**config.mk**
```make
export PLATFORM = asap7
export DESIGN_NAME = serial_adder_n_flat
export DESIGN_NICKNAME = d
export VERILOG_FILES = /design/src/rtl/serial_adder_n_if.sv /design/src/rtl/serial_adder_n.sv /design/src/flat_wrapper.sv
export SDC_FILE = /design/constraint.sdc
export NUM_CORES = 1
export LEC_CHECK = 0
export BUFFER_PORTS_ARGS = -buffer_cell BUFx2_ASAP7_75t_R
export CAP_MARGIN = 10
export CORE_ASPECT_RATIO = 1.75
export CORE_MARGIN = 2
export CORE_UTILIZATION = 35
export CORNER = TC
export CTS_CLUSTER_DIAMETER = 15
export CTS_CLUSTER_SIZE = 8
export DETAILED_ROUTE_END_ITERATION = 10
export PLACE_DENSITY = 0.59
export SETUP_SLACK_MARGIN = 50.0
export SLEW_MARGIN = 40
export SYNTH_ARGS = -nofsm -noshare
export SYNTH_HDL_FRONTEND = slang
export SYNTH_SLANG_ARGS = --single-unit
```
**constraint.sdc**
```tcl
# times in ps, capacitances in fF
create_clock -name clk -period 240 [get_ports clk]
set_input_delay 60 -clock clk [delete_from_list [all_inputs] [get_ports clk]]
set_output_delay 60 -clock clk [all_outputs]
set_load 2 [all_outputs]
```
**src/rtl/serial_adder_n_if.sv**
```systemverilog
// Operand/result bundle for the bit-serial adder: start/busy/done framing plus data.
interface serial_adder_n_if #(
  parameter int unsigned WIDTH = 8
) ();
  logic             start;
  logic             sub;
  logic [WIDTH-1:0] a;
  logic [WIDTH-1:0] b;
  logic             cin;
  logic             busy;
  logic             done;
  logic [WIDTH-1:0] sum;
  logic             cout;
  logic             ovf;

  modport master (
    output start, sub, a, b, cin,
    input  busy, done, sum, cout, ovf
  );

  modport slave (
    input  start, sub, a, b, cin,
    output busy, done, sum, cout, ovf
  );
endinterface

```
**src/rtl/serial_adder_n.sv**
```systemverilog
// Bit-serial adder/subtractor: one full-adder cell and a carry flop, LSB first,
// one bit per clock, framed by a start/busy/done handshake.
module serial_adder_n #(
  parameter int unsigned WIDTH = 8
) (
  input logic             clk,
  input logic             rst,
  serial_adder_n_if.slave bus
);

  localparam int unsigned CW = $clog2(WIDTH + 1);

  typedef enum logic [1:0] {
    IDLE = 2'd0,
    RUN  = 2'd1,
    DONE = 2'd2
  } state_t;

  state_t           state;
  logic [WIDTH-1:0] a_sh;
  logic [WIDTH-1:0] b_sh;
  logic [WIDTH-1:0] r_sh;
  logic             carry;
  logic [CW-1:0]    cnt;

  logic             busy_q;
  logic             done_q;
  logic [WIDTH-1:0] sum_q;
  logic             cout_q;
  logic             ovf_q;

  logic             bit_s;
  logic             carry_nxt;
  logic             last_bit;
  logic [WIDTH-1:0] r_nxt;

  // Full-adder cell on the current LSBs; result shifts in from the MSB side.
  always_comb begin
    bit_s     = a_sh[0] ^ b_sh[0] ^ carry;
    carry_nxt = (a_sh[0] & b_sh[0]) | (a_sh[0] & carry) | (b_sh[0] & carry);
    last_bit  = (cnt == CW'(WIDTH - 1));
    r_nxt     = WIDTH'({bit_s, r_sh} >> 1);
  end

  always_ff @(posedge clk or posedge rst) begin
    if (rst) begin
      state  <= IDLE;
      a_sh   <= '0;
      b_sh   <= '0;
      r_sh   <= '0;
      carry  <= 1'b0;
      cnt    <= '0;
      busy_q <= 1'b0;
      done_q <= 1'b0;
      sum_q  <= '0;
      cout_q <= 1'b0;
      ovf_q  <= 1'b0;
    end else begin
      done_q <= 1'b0;
      case (state)
        // DONE accepts a new start exactly like IDLE, giving back-to-back issue.
        IDLE, DONE: begin
          if (bus.start) begin
            a_sh   <= bus.a;
            b_sh   <= bus.sub ? ~bus.b : bus.b;
            carry  <= bus.sub ? 1'b1 : bus.cin;
            cnt    <= '0;
            busy_q <= 1'b1;
            state  <= RUN;
          end else begin
            state  <= IDLE;
          end
        end
        RUN: begin
          a_sh  <= a_sh >> 1;
          b_sh  <= b_sh >> 1;
          r_sh  <= r_nxt;
          carry <= carry_nxt;
          cnt   <= cnt + CW'(1);
          // On the MSB, carry still holds the carry into that bit.
          if (last_bit) begin
            sum_q  <= r_nxt;
            cout_q <= carry_nxt;
            ovf_q  <= carry ^ carry_nxt;
            done_q <= 1'b1;
            busy_q <= 1'b0;
            state  <= DONE;
          end
        end
        default: begin
          state  <= IDLE;
          busy_q <= 1'b0;
        end
      endcase
    end
  end

  assign bus.busy = busy_q;
  assign bus.done = done_q;
  assign bus.sum  = sum_q;
  assign bus.cout = cout_q;
  assign bus.ovf  = ovf_q;

endmodule

```
**src/flat_wrapper.sv**
```systemverilog
// flat-port wrapper written by rule: the top's interface ports become plain ports
module serial_adder_n_flat 
#(
  parameter int unsigned WIDTH = 8
)
  (clk, rst, bus_start, bus_sub, bus_a, bus_b, bus_cin, bus_busy, bus_done, bus_sum, bus_cout, bus_ovf);
  serial_adder_n_if #(.WIDTH(WIDTH)) bus_i ();
  input logic clk;
  input logic rst;
  input wire logic [$bits(bus_i.start)-1:0] bus_start;
  input wire logic [$bits(bus_i.sub)-1:0] bus_sub;
  input wire logic [$bits(bus_i.a)-1:0] bus_a;
  input wire logic [$bits(bus_i.b)-1:0] bus_b;
  input wire logic [$bits(bus_i.cin)-1:0] bus_cin;
  output wire logic [$bits(bus_i.busy)-1:0] bus_busy;
  output wire logic [$bits(bus_i.done)-1:0] bus_done;
  output wire logic [$bits(bus_i.sum)-1:0] bus_sum;
  output wire logic [$bits(bus_i.cout)-1:0] bus_cout;
  output wire logic [$bits(bus_i.ovf)-1:0] bus_ovf;
  assign bus_i.start = bus_start;
  assign bus_i.sub = bus_sub;
  assign bus_i.a = bus_a;
  assign bus_i.b = bus_b;
  assign bus_i.cin = bus_cin;
  assign bus_busy = bus_i.busy;
  assign bus_done = bus_i.done;
  assign bus_sum = bus_i.sum;
  assign bus_cout = bus_i.cout;
  assign bus_ovf = bus_i.ovf;
  serial_adder_n #(.WIDTH(WIDTH)) u_core (.clk(clk), .rst(rst), .bus(bus_i));
endmodule
```
======== After elaboration in Yosys (flattened, before gate mapping) ========
Cells that the tools add are included.
storage, ports and cells
  bits in registers ....................... 43
  input port bits ......................... 21
  output and inout bits ................... 12
  word-level logic and storage cells ...... 50
cells by class
  $add $sub $neg .......................... 1
  equal/unequal tests ..................... 5
  multiplexer cells ....................... 18
  bitwise operators ....................... 9
  reductions and logical operators ........ 6
operator list
  operator             number
  $pmux 8 s2           2
  $mux 8               3
  $not 8->8            1
  $pmux 4 s2           1
  $mux 1               7
  $reduce_and 2->1     3
  $add 4x1->4 const B  1
  $eq 4x3->1 const B   1
  $mux 4               1
  $pmux 1 s2           2
  $pmux 2 s2           1
  $and 1x1->1          3
  $xor 1x1->1          3
  $eq 2x1->1 const B   1
  $eq 2x2->1 const B   1
  $logic_not 2->1      1
  $mux 2               1
  $ne 2x1->1 const B   1
  $ne 2x2->1 const B   1
  $or 1x1->1           2
  $reduce_bool 2->1    1
  $reduce_or 2->1      1

======== Logic depth before layout (Yosys ltp) ========
Gate-level depths: netlist of the first run.
  depth in word-level cells ............... 4
  gate-level depth with buffers ........... 6
  gate-level depth less buffers ........... 5

======== Least setup slack after synthesis of the first run ========
Ideal clock, no wire load.
  path kind ............................... reg-to-reg
  from .................................... reg u_core.cnt[1]
  to ...................................... reg u_core.cout_q, in the netlist u_core.bus.cout
  library setup time ...................... 18.8 ps
  arrival time ............................ 213.5 ps
  required time ........................... 221.2 ps
  setup slack ............................. 7.6 ps
  stages on the path, launching flop included .. 6
  buffers on the path ..................... 1
  clock period less this slack ............ 232.4 ps
  path through ............................ DFFASRHQNx1 OR3x1 OR4x1 BUFx6f INVx8 OA21x2
on the way
  cells in the longest elaborated chain, start to end .. 2
ends and longest elaborated chain
  what                               line                  source
  start: declaration                 serial_adder_n.sv:24  logic [CW-1:0] cnt;
  start signal: assignment           serial_adder_n.sv:79  cnt <= cnt + CW'(1);
  $eq 4x3->1                         serial_adder_n.sv:41  last_bit = (cnt == CW'(WIDTH - 1));
  $reduce_and 2->1 (no source line)  n/a
  end signal: assignment             serial_adder_n.sv:83  cout_q <= carry_nxt;
  end: declaration                   serial_adder_n.sv:29  logic cout_q;
Every way passes these cells.
A chain may end at the register's enable or synchronous reset.

======== Final worst setup path of the first run ========
  from .................................... reg u_core.cnt[0]
  to ...................................... reg u_core.ovf_q, in the netlist u_core.bus.ovf
on the way
  cells in the longest elaborated chain, start to end .. 2
ends and longest elaborated chain
  what                               line                  source
  $eq 4x3->1                         serial_adder_n.sv:41
  $reduce_and 2->1 (no source line)  n/a
  end signal: assignment             serial_adder_n.sv:84  ovf_q <= carry ^ carry_nxt;
  end: declaration                   serial_adder_n.sv:30  logic ovf_q;
Every way passes these cells.

==> flow_summary_export.csv, run 1 <==
group,metric,value,unit
outcome,outcome,"finished clean",
cells_and_area,area_delta_synth_final,41.1,%
floorplanning,die_w,11.0,um
route,drc,0,
route,post_drt_wl_per_cell,1.63,um
sta,maxSlewHeadroom,60.2,%
sta,fin_tns_setup,0,ps
sta,setup_viol,0,
clock_network,cts_tree,"built",
sta,skew,3.70,ps
critical_path,rrSetupSlack,18,ps
pwr,power_density,28600,nW/um^2
cells_and_area,final_common_cell,"BUFx3",
global_routing,grt_pass1_wl,1010,um
placed_design,gp_congestion,0.502,
cells_and_area,mostFrequentLayoutCells,"44 x BUFx3, 42 x DFFASRHQNx1, 42 x TIEHIx1, 34 x INVx1, 20 x BUFx2",
critical_path,crit_required,281,ps
route,wl,646,um
logic_synthesis,syn-instance-count,193,
critical_path,cp.arrival,264,ps
critical_path,start_kind,"flip-flop",
logic_synthesis,synth_area_per_cell,0.158,sq um
route,via_per_inst,5.67,
clock_network,cts-htree-levels,2,
logic_synthesis,syn_area,30.4,sq um
clock_network,clockBufferDepth,2,
cells_and_area,post-route-util,50.7,%
critical_path,cp_max_fo,10,
floorplanning,boundaryPins,33,
sta,period_share,92.7,%
route,antenna_left,0,
sta,rsz0062_at_grt,"yes",
global_routing,track_usage,4.32,%
logic_synthesis,synth-seq-cells,42,
floorplanning,initial_core_util,35.9,%
pwr,p_leak,29.3,nW
floorplanning,num_rows,45,
clock_network,insertion_delay,58,ps
cells_and_area,drive_gt1_share,37.5,%
sta,fin_crit,222,ps
global_routing,overflow,0,
sta,tightest_slew,127,ps
flow_run,maxCapViolations,0,
route,drt_iter0_markers,65,
global_routing,grt_max_degree,43,
route,vias,2250,
placed_design,dp_hpwl,435,um
logic_synthesis,ys_types,28,
placed_design,io_buffers,32,
logic_synthesis,ys_seq_area_share,52.4,%
clock_network,clock_sinks,42,
global_routing,grt_pass1_vias,2028,
critical_path,cp-end-kind,"flip-flop",
sta,max_freq,4500,MHz
critical_path,critical_path_class,"flip-flop to flip-flop",
floorplanning,dieArea,180,sq um
sta,hold_viol_final,0,
cells_and_area,num_antenna_cells,0,
min_path,hp-class,"input port to flip-flop",
pwr,peakVddDrop,5690,uV
cells_and_area,nets,328,
clock_network,root_buffer,"BUFx4",
clock_network,cts-buffers-inserted,5,
logic_synthesis,synth_warnings,1,
sta,slew_violations,0,
clock_network,clkTransAtPathRegs,25,ps
floorplanning,die_y,16.3,um
cells_and_area,nFillCells,471,
route,dr.pass1.iters,4,
floorplanning,core,84.6,sq um
[critical path, cell delays in order, from the launching register on]
cell         delay [ps]
DFFASRHQNx1          65
OR3x1                42
OR4x1                41
BUFx6f               27
INVx8                10
OA21x2               20
[final cells by class]
type	instances	area [sq um]	share of cell area (%)
inverter	39	1.95	4.56
timing repair buffer	76	7.29	17.0
clock inverter	1	0.0729	0.170
tie	42	1.84	4.28
sequential	42	15.9	37.1
clock buffer	7	0.919	2.14
tap	90	2.62	6.12
multi-input combinational	100	12.3	28.6
[cells by family (layout without fill, tap and decap cells)]
| logic type | count (synthesis) | after routing | synth area share (%) |
|---|---|---|---|
| flip-flops | 42 | 42 | 52.4 |
| AND/OR/NAND/NOR | 38 | 40 | 12.2 |
| XOR/XNOR | 9 | 9 | 4.75 |
| adder cells (fa/ha/maj) | 1 | 1 | 0.671 |
| AO/OA/AOI/OAI | 50 | 50 | 20.0 |
| other | 1 | 42 | 0.144 |
| buffers and inverters | 52 | 123 | 9.93 |
[Yosys cell counts]
master | n | area, sq um
NOR3x1 | 1 | 0.160
AND5x1 | 8 | 0.933
AO221x1 | 8 | 1.17
AND2x2 | 3 | 0.262
OR4x1 | 1 | 0.102
BUFx6f | 3 | 0.437
OA21x2 | 4 | 0.408
FAx1 | 1 | 0.204
AOI21x1 | 15 | 1.75
BUFx2 | 8 | 0.583
OA31x2 | 1 | 0.219
DFFASRHQNx1 | 42 | 15.9
AO32x1 | 10 | 1.17
AO21x1 | 9 | 0.787
AND3x1 | 16 | 1.40
INVx8 | 1 | 0.146
TIEHIx1 | 1 | 0.0437
NAND2x1 | 3 | 0.262
INVx1 | 37 | 1.62
XOR2x2 | 9 | 1.44
OR2x2 | 1 | 0.0875
BUFx3 | 2 | 0.175
AO21x2 | 1 | 0.102
OR5x1 | 2 | 0.233
NOR2x1 | 1 | 0.0875
INVx2 | 1 | 0.0583
OR3x1 | 2 | 0.175
AO31x2 | 2 | 0.467
[metal layers]
layer  vias to the layer above  global-route usage, %  wire length (um)
M1                         849                      -                 -
M2                        1262                   7.85               206
M3                         115                   9.39               360
M4                          24                   1.77                54
M5                           0                   1.96                25
M6                           0                      0                 0
M7                           -                      0                 0
[state kept, by name, indices dropped and copies added (netlist names)]
name	cells
u_core.a_sh	8
u_core.b_sh	8
u_core.bus.sum	8
u_core.r_sh	7
u_core.cnt	4
u_core.state	2
u_core.bus.busy	1
u_core.bus.cout	1
u_core.bus.done	1
u_core.bus.ovf	1
u_core.carry	1
[through the flow]
| step | instance area (sq um) | instances | worst slack (ps) | hold slack (ps) | total power (W) |
|---|---|---|---|---|---|
| 2_1_floorplan | 32.6 | 234 | 12.9 | 55.1 | 0.000807 |
| 3_3_place_gp | 37.3 | 355 | 23.0 | 58.0 | 0.000884 |
| 3_5_place_dp | 37.3 | 355 | 22.2 | 58.5 | 0.000889 |
| 4_1_cts | 41.7 | 387 | 19.2 | 23.7 | 0.00118 |
| 5_1_grt | 42.9 | 397 | 13.0 | 21.0 | 0.00127 |
| 6_report | 42.9 | 397 | 17.6 | 24.5 | 0.00122 |
[path summary, 6_finish.rpt]
check | from | end | depth (start not counted)
worst max register to register | u_core.cnt[0] | u_core.bus.ovf | 5
min in group asynchronous | rst | u_core.b_sh[3] | 3
worst max-delay path | u_core.cnt[0] | u_core.bus.ovf | 5
max in group asynchronous | rst | u_core.bus.done | 3
worst min register to register | u_core.r_sh[1] | u_core.r_sh[1] | 1
worst min-delay path | bus_a[7] | u_core.a_sh[7] | 2
[power breakdown]
group / leakage (nW) / switching, W / internal (W)
registers: 7.37 / 0.0000489 / 0.000342
clock network: 1.29 / 0.0000695 / 0.0000742
logic: 20.6 / 0.000316 / 0.000374
total: 29.3 / 0.000434 / 0.000790
[what timing repair did]
| item | in CTS | in global routing |
|---|---|---|
| resized for setup | 33 | 6 |
| cloned | 2 | 2 |
| setup buffers | 22 | 8 |
| pin swaps | 23 | 6 |
| endpoints found under the setup margin | 54 | 53 |
| hold buffers | 0 | 0 |
No activity file was read; power rests on OpenSTA's default activity.
==> run 2, diff against run 1 <==
- CORE_UTILIZATION: 35 -> 50
- PLACE_DENSITY: 0.59 -> 0.76
- SETUP_SLACK_MARGIN: 50.0 -> 10.0
==> flow_summary_export.csv, run 2 (synthesis results as in run 1) <==
group,metric,value,unit
outcome,outcome,"finished clean",
sta,period_share,94.7,%
pwr,p_leak,22.9,nW
min_path,hp-class,"input port to flip-flop",
pwr,p_sw_share,37.7,%
floorplanning,dieArea,142,sq um
route,antenna_left,0,
flow_run,maxCapViolations,0,
sta,hold_viol_final,0,
sta,slew_violations,0,
global_routing,grt_max_degree,43,
cells_and_area,post-route-util,65.0,%
pwr,p_switching,0.000374,W
cells_and_area,drive_gt1_share,29.0,%
critical_path,cp_max_fo,10,
floorplanning,die_y,14.3,um
pwr,combPwrFrac,49.8,%
critical_path,crit_required,280,ps
clock_network,cts_tree,"built",
route,via_per_inst,5.88,
placed_design,io_buffers,32,
route,vias,2077,
critical_path,cp.arrival,267,ps
pwr,p_int,0.000619,W
floorplanning,num_rows,37,
min_path,whs_path_depth,2,
sta,fin_crit,227,ps
critical_path,cp-end-kind,"flip-flop",
sta,skew,4.88,ps
placed_design,gp_congestion,0.498,
clock_network,insertion_delay,54,ps
placed_design,dp_hpwl,404,um
global_routing,overflow,0,
sta,setup_viol,0,
sta,tightest_slew,136,ps
clock_network,root_buffer,"BUFx2",
floorplanning,initial_core_util,52.2,%
route,wl,547,um
cells_and_area,nets,300,
sta,holdWs,23.9,ps
sta,maxSlewHeadroom,57.5,%
sta,max_freq,4400,MHz
route,dr.pass1.iters,4,
critical_path,start_kind,"flip-flop",
cells_and_area,mostFrequentLayoutCells,"42 x DFFASRHQNx1, 42 x TIEHIx1, 37 x INVx1, 35 x BUFx2, 18 x BUFx3",
pwr,p_clk_share,10.7,%
pwr,power_frac_seq,39.4,%
sta,rsz0062_at_grt,"yes",
floorplanning,core,58.3,sq um
cells_and_area,area_delta_synth_final,24.7,%
floorplanning,boundaryPins,33,
critical_path,rrSetupSlack,13,ps
critical_path,r2r_start,"u_core.state[0]",
clock_network,cts-htree-levels,2,
clock_network,hold_buffers,0,
critical_path,reg2reg_depth,5,
global_routing,track_usage,4.78,%
clock_network,clkTransAtPathRegs,37,ps
critical_path,critical_path_class,"flip-flop to flip-flop",
global_routing,grt_pass1_wl,900,um
critical_path,r2r-end,"u_core.bus.cout",
pwr,power,0.000992,W
clock_network,clock_sinks,42,
floorplanning,die_w,9.89,um
cells_and_area,num_antenna_cells,0,
sta,fin_tns_setup,0,ps
route,drt_iter0_markers,32,
route,drc,0,
global_routing,grt_pass1_vias,1913,
pwr,power_density,26200,nW/um^2
clock_network,cts-buffers-inserted,5,
min_path,holdPathEnd,"u_core.a_sh[7]",
cells_and_area,nFillCells,328,
clock_network,clockBufferDepth,2,
min_path,hold_start,"bus_a[7]",
route,post_drt_wl_per_cell,1.55,um
pwr,peakVddDrop,12700,uV
-- run 2: cell types whose count changed in the layout (fill, tap and decap cells not counted), moves of 2 or more --
cell / previous run / this run
BUFx6f: 10 / 2
AND2x2: 1 / 3
BUFx12f: 2 / 0
AND2x4: 3 / 0
BUFx10: 2 / 0
INVx1: 34 / 37
INVx2: 3 / 1
NAND2x1: 1 / 3
BUFx2: 20 / 35
BUFx4: 5 / 0
BUFx3: 44 / 18
NAND2x2: 2 / 0
-- run 2: power by group through the flow --
stage / clock [W] / combinational [W] / sequential (W)
final: 0.000106 / 0.000495 / 0.000391
after global routing: 0.000113 / 0.000523 / 0.000396
after CTS: 0.000107 / 0.000479 / 0.000394
after detailed placement: 0 / 0.000468 / 0.000404
after global placement: 0 / 0.000461 / 0.000403
after floorplan: 0 / 0.000390 / 0.000399
-- run 2: worst max-delay path, stage by stage, from the launching register on --
cell,delay [ps]
DFFASRHQNx1,80
BUFx3,30
OR4x1,43
BUFx6f,28
INVx8,10
OA21x2,20
-- run 2: routing by layer --
layer	vias up	GRT usage [%]	wire [um]
M7	-	0	0
M6	0	0	0
M5	0	1.87	22
M4	21	1.74	46
M3	112	10.1	295
M2	1153	9.51	183
M1	791	-	-
-- run 2: final cells by class --
cell class | count | area (sq um) | share of cell area, %
clock buffer | 6 | 0.539 | 1.42
timing repair buffer | 50 | 4.05 | 10.7
multi-input combinational | 98 | 11.4 | 30.1
tap | 74 | 2.16 | 5.69
tie | 42 | 1.84 | 4.85
sequential | 42 | 15.9 | 42.0
inverter | 39 | 1.82 | 4.81
clock inverter | 2 | 0.146 | 0.385
-- run 2: worst max path at each step --
stage | cells after the start | end | from
finish | 5 | u_core.bus.cout | u_core.state[0]
detailed placement | 3 | u_core.a_sh[2] | u_core.state[0]
floorplan | 5 | u_core.bus.cout | u_core.cnt[1]
CTS | 2 | bus_sum[7] | u_core.bus.sum[7]
global route | 2 | bus_sum[4] | u_core.bus.sum[4]
global placement | 3 | u_core.cnt[1] | u_core.state[0]
-- run 2: metrics by stage --
| stage | area [sq um] | setup WS, ps | instances |
|---|---|---|---|
| 5_1_grt | 37.9 | 8.47 | 353 |
| 2_1_floorplan | 32.2 | 12.9 | 234 |
| 3_5_place_dp | 36.6 | 11.7 | 338 |
| 3_3_place_gp | 36.6 | 17.5 | 338 |
| 4_1_cts | 37.4 | 14.1 | 348 |
| 6_report | 37.9 | 12.7 | 353 |
-- run 2: repair_timing --
| action | in CTS | in global routing |
|---|---|---|
| setup endpoints to repair | 6 | 8 |
| pin swaps | 0 | 1 |
| resized for setup | 0 | 2 |
| setup buffers | 2 | 5 |
==> run 3, diff against run 2 <==
- CORE_ASPECT_RATIO: 1.75 -> not set
- CORE_MARGIN: 2 -> not set
==> flow_summary_export.csv, run 3 (synthesis results as in run 1) <==
group,metric,value,unit
critical_path,r2r-end,"u_core.a_sh[2]",
pwr,peakVddDrop,4980,uV
critical_path,cp-end-kind,"flip-flop",
cells_and_area,nFillCells,323,
clock_network,insertion_delay,56,ps
sta,hold_viol_final,0,
cells_and_area,num_antenna_cells,0,
clock_network,cts-htree-levels,2,
sta,max_freq,4480,MHz
route,via_per_inst,6.22,
cells_and_area,drive_gt1_share,30.3,%
global_routing,grt_pass1_vias,1861,
cells_and_area,layout.cells.non_filler,340,
critical_path,cp_max_fo,10,
critical_path,reg2reg_depth,3,
clock_network,clkTransAtPathRegs,39,ps
floorplanning,boundaryPins,33,
critical_path,r2r_start,"u_core.state[0]",
floorplanning,die_w,9.80,um
sta,maxSlewHeadroom,61.3,%
sta,rsz0062_at_grt,"no",
global_routing,track_usage,6.54,%
critical_path,cp.arrival,261,ps
route,drt_iter0_markers,18,
sta,fin_ws,16.8,ps
pwr,p_leak,23.1,nW
cells_and_area,post-route-util,64.5,%
route,drc,0,
critical_path,critical_path_class,"flip-flop to flip-flop",
sta,tightest_slew,124,ps
route,antenna_left,0,
placed_design,gp_congestion,0.526,
sta,fin_tns_setup,0,ps
sta,period_share,93.0,%
global_routing,overflow,0,
critical_path,setup.worst_path.end,"u_core.a_sh[2]",
critical_path,rrSetupSlack,17,ps
critical_path,start_kind,"flip-flop",
pwr,power,0.00100,W
cells_and_area,area_delta_synth_final,23.8,%
cells_and_area,mostFrequentLayoutCells,"42 x DFFASRHQNx1, 42 x TIEHIx1, 39 x BUFx2, 37 x INVx1, 20 x BUFx3",
min_path,hp-class,"input port to flip-flop",
route,wl_m3,255,um
cells_and_area,nets,305,
critical_path,crit_required,278,ps
clock_network,cts-buffers-inserted,5,
outcome,outcome,"finished clean",
clock_network,clock_sinks,42,
flow_run,maxCapViolations,0,
route,wl_m4,46,um
sta,setup_viol,0,
floorplanning,num_rows,28,
clock_network,root_buffer,"BUFx2",
global_routing,grt_max_degree,43,
floorplanning,core,58.4,sq um
route,wl,510,um
route,dr.pass1.iters,4,
route,top_layer_used,"M5",
clock_network,cts_tree,"built",
placed_design,io_buffers,32,
floorplanning,dieArea,96.0,sq um
floorplanning,die_y,9.80,um
clock_network,clockBufferDepth,2,
placed_design,dp_slack,3.53,ps
floorplanning,initial_core_util,52.1,%
placed_design,dp.cells,319,
route,vias,2115,
pwr,power_density,26600,nW/um^2
global_routing,grt_pass1_wl,809,um
route,m2Wirelength,187,um
placed_design,dp_hpwl,358,um
route,post_drt_wl_per_cell,1.50,um
sta,slew_violations,0,
sta,fin_crit,223,ps
sta,skew,6.63,ps
critical_path,crit_start,"u_core.state[0]",
-- run 3: changes by cell type in the layout (fill, tap and decap cells not counted) --
cell	previous run	this run
INVx4	0	1
OA21x2	4	5
BUFx8	1	0
INVx2	1	0
BUFx2	35	39
BUFx6f	2	1
BUFx3	18	20
-- run 3: cell type report --
| cell class | count | area (sq um) | area share [%] |
|---|---|---|---|
| tie | 42 | 1.84 | 4.88 |
| clock buffer | 6 | 0.437 | 1.16 |
| inverter | 39 | 1.84 | 4.88 |
| timing repair buffer | 54 | 4.30 | 11.4 |
| clock inverter | 2 | 0.160 | 0.426 |
| tap | 56 | 1.63 | 4.34 |
| sequential | 42 | 15.9 | 42.3 |
| multi-input combinational | 99 | 11.5 | 30.6 |
-- run 3: worst max-delay path, cell delays in order (launching register included) --
cell and delay, ps:
DFFASRHQNx1 90, NAND2x1 37, OA21x2 43, AO221x1 34
-- run 3: routing by layer --
| layer | up-vias | track usage, % |
|---|---|---|
| M6 | 0 | 0 |
| M1 | 803 | - |
| M3 | 140 | 13.0 |
| M2 | 1144 | 14.1 |
| M5 | 0 | 2.79 |
| M7 | - | 0 |
| M4 | 28 | 2.26 |
-- run 3: worst min path at each step --
| stage | slack, ps | to | start | depth (start not counted) |
|---|---|---|---|---|
| floorplan | 55 | u_core.r_sh[1] | u_core.r_sh[1] | 1 |
| global placement | 58 | u_core.r_sh[1] | u_core.r_sh[1] | 1 |
| detailed placement | 58 | u_core.r_sh[1] | u_core.r_sh[1] | 1 |
| CTS | 20 | u_core.a_sh[7] | bus_a[7] | 2 |
| global route | 18 | u_core.a_sh[7] | bus_a[7] | 2 |
| finish | 22 | u_core.a_sh[7] | bus_a[7] | 2 |
-- run 3: stage by stage --
stage	hold WS (ps)	instance area, sq um
3_5_place_dp	57.6	35.8
4_1_cts	20.5	36.6
6_report	22.0	37.6
5_1_grt	17.9	37.6
2_1_floorplan	55.1	32.2
3_3_place_gp	58.1	35.8
-- run 3: report_power, final --
| group | leakage, nW | total (W) | switching [W] | internal, W |
|---|---|---|---|---|
| logic | 15.2 | 0.000510 | 0.000260 | 0.000250 |
| registers | 7.37 | 0.000393 | 0.0000518 | 0.000341 |
| clock network | 0.588 | 0.0000975 | 0.0000684 | 0.0000291 |
| total | 23.1 | 0.00100 | 0.000380 | 0.000620 |
-- run 3: timing repair --
item / 4_1_cts / 5_1_grt
cloned: 0 / 1
setup buffers: 2 / 10
endpoints found under the setup margin: 24 / 28
hold buffers: 0 / 0
pin swaps: 0 / 1
resized for setup: 0 / 4
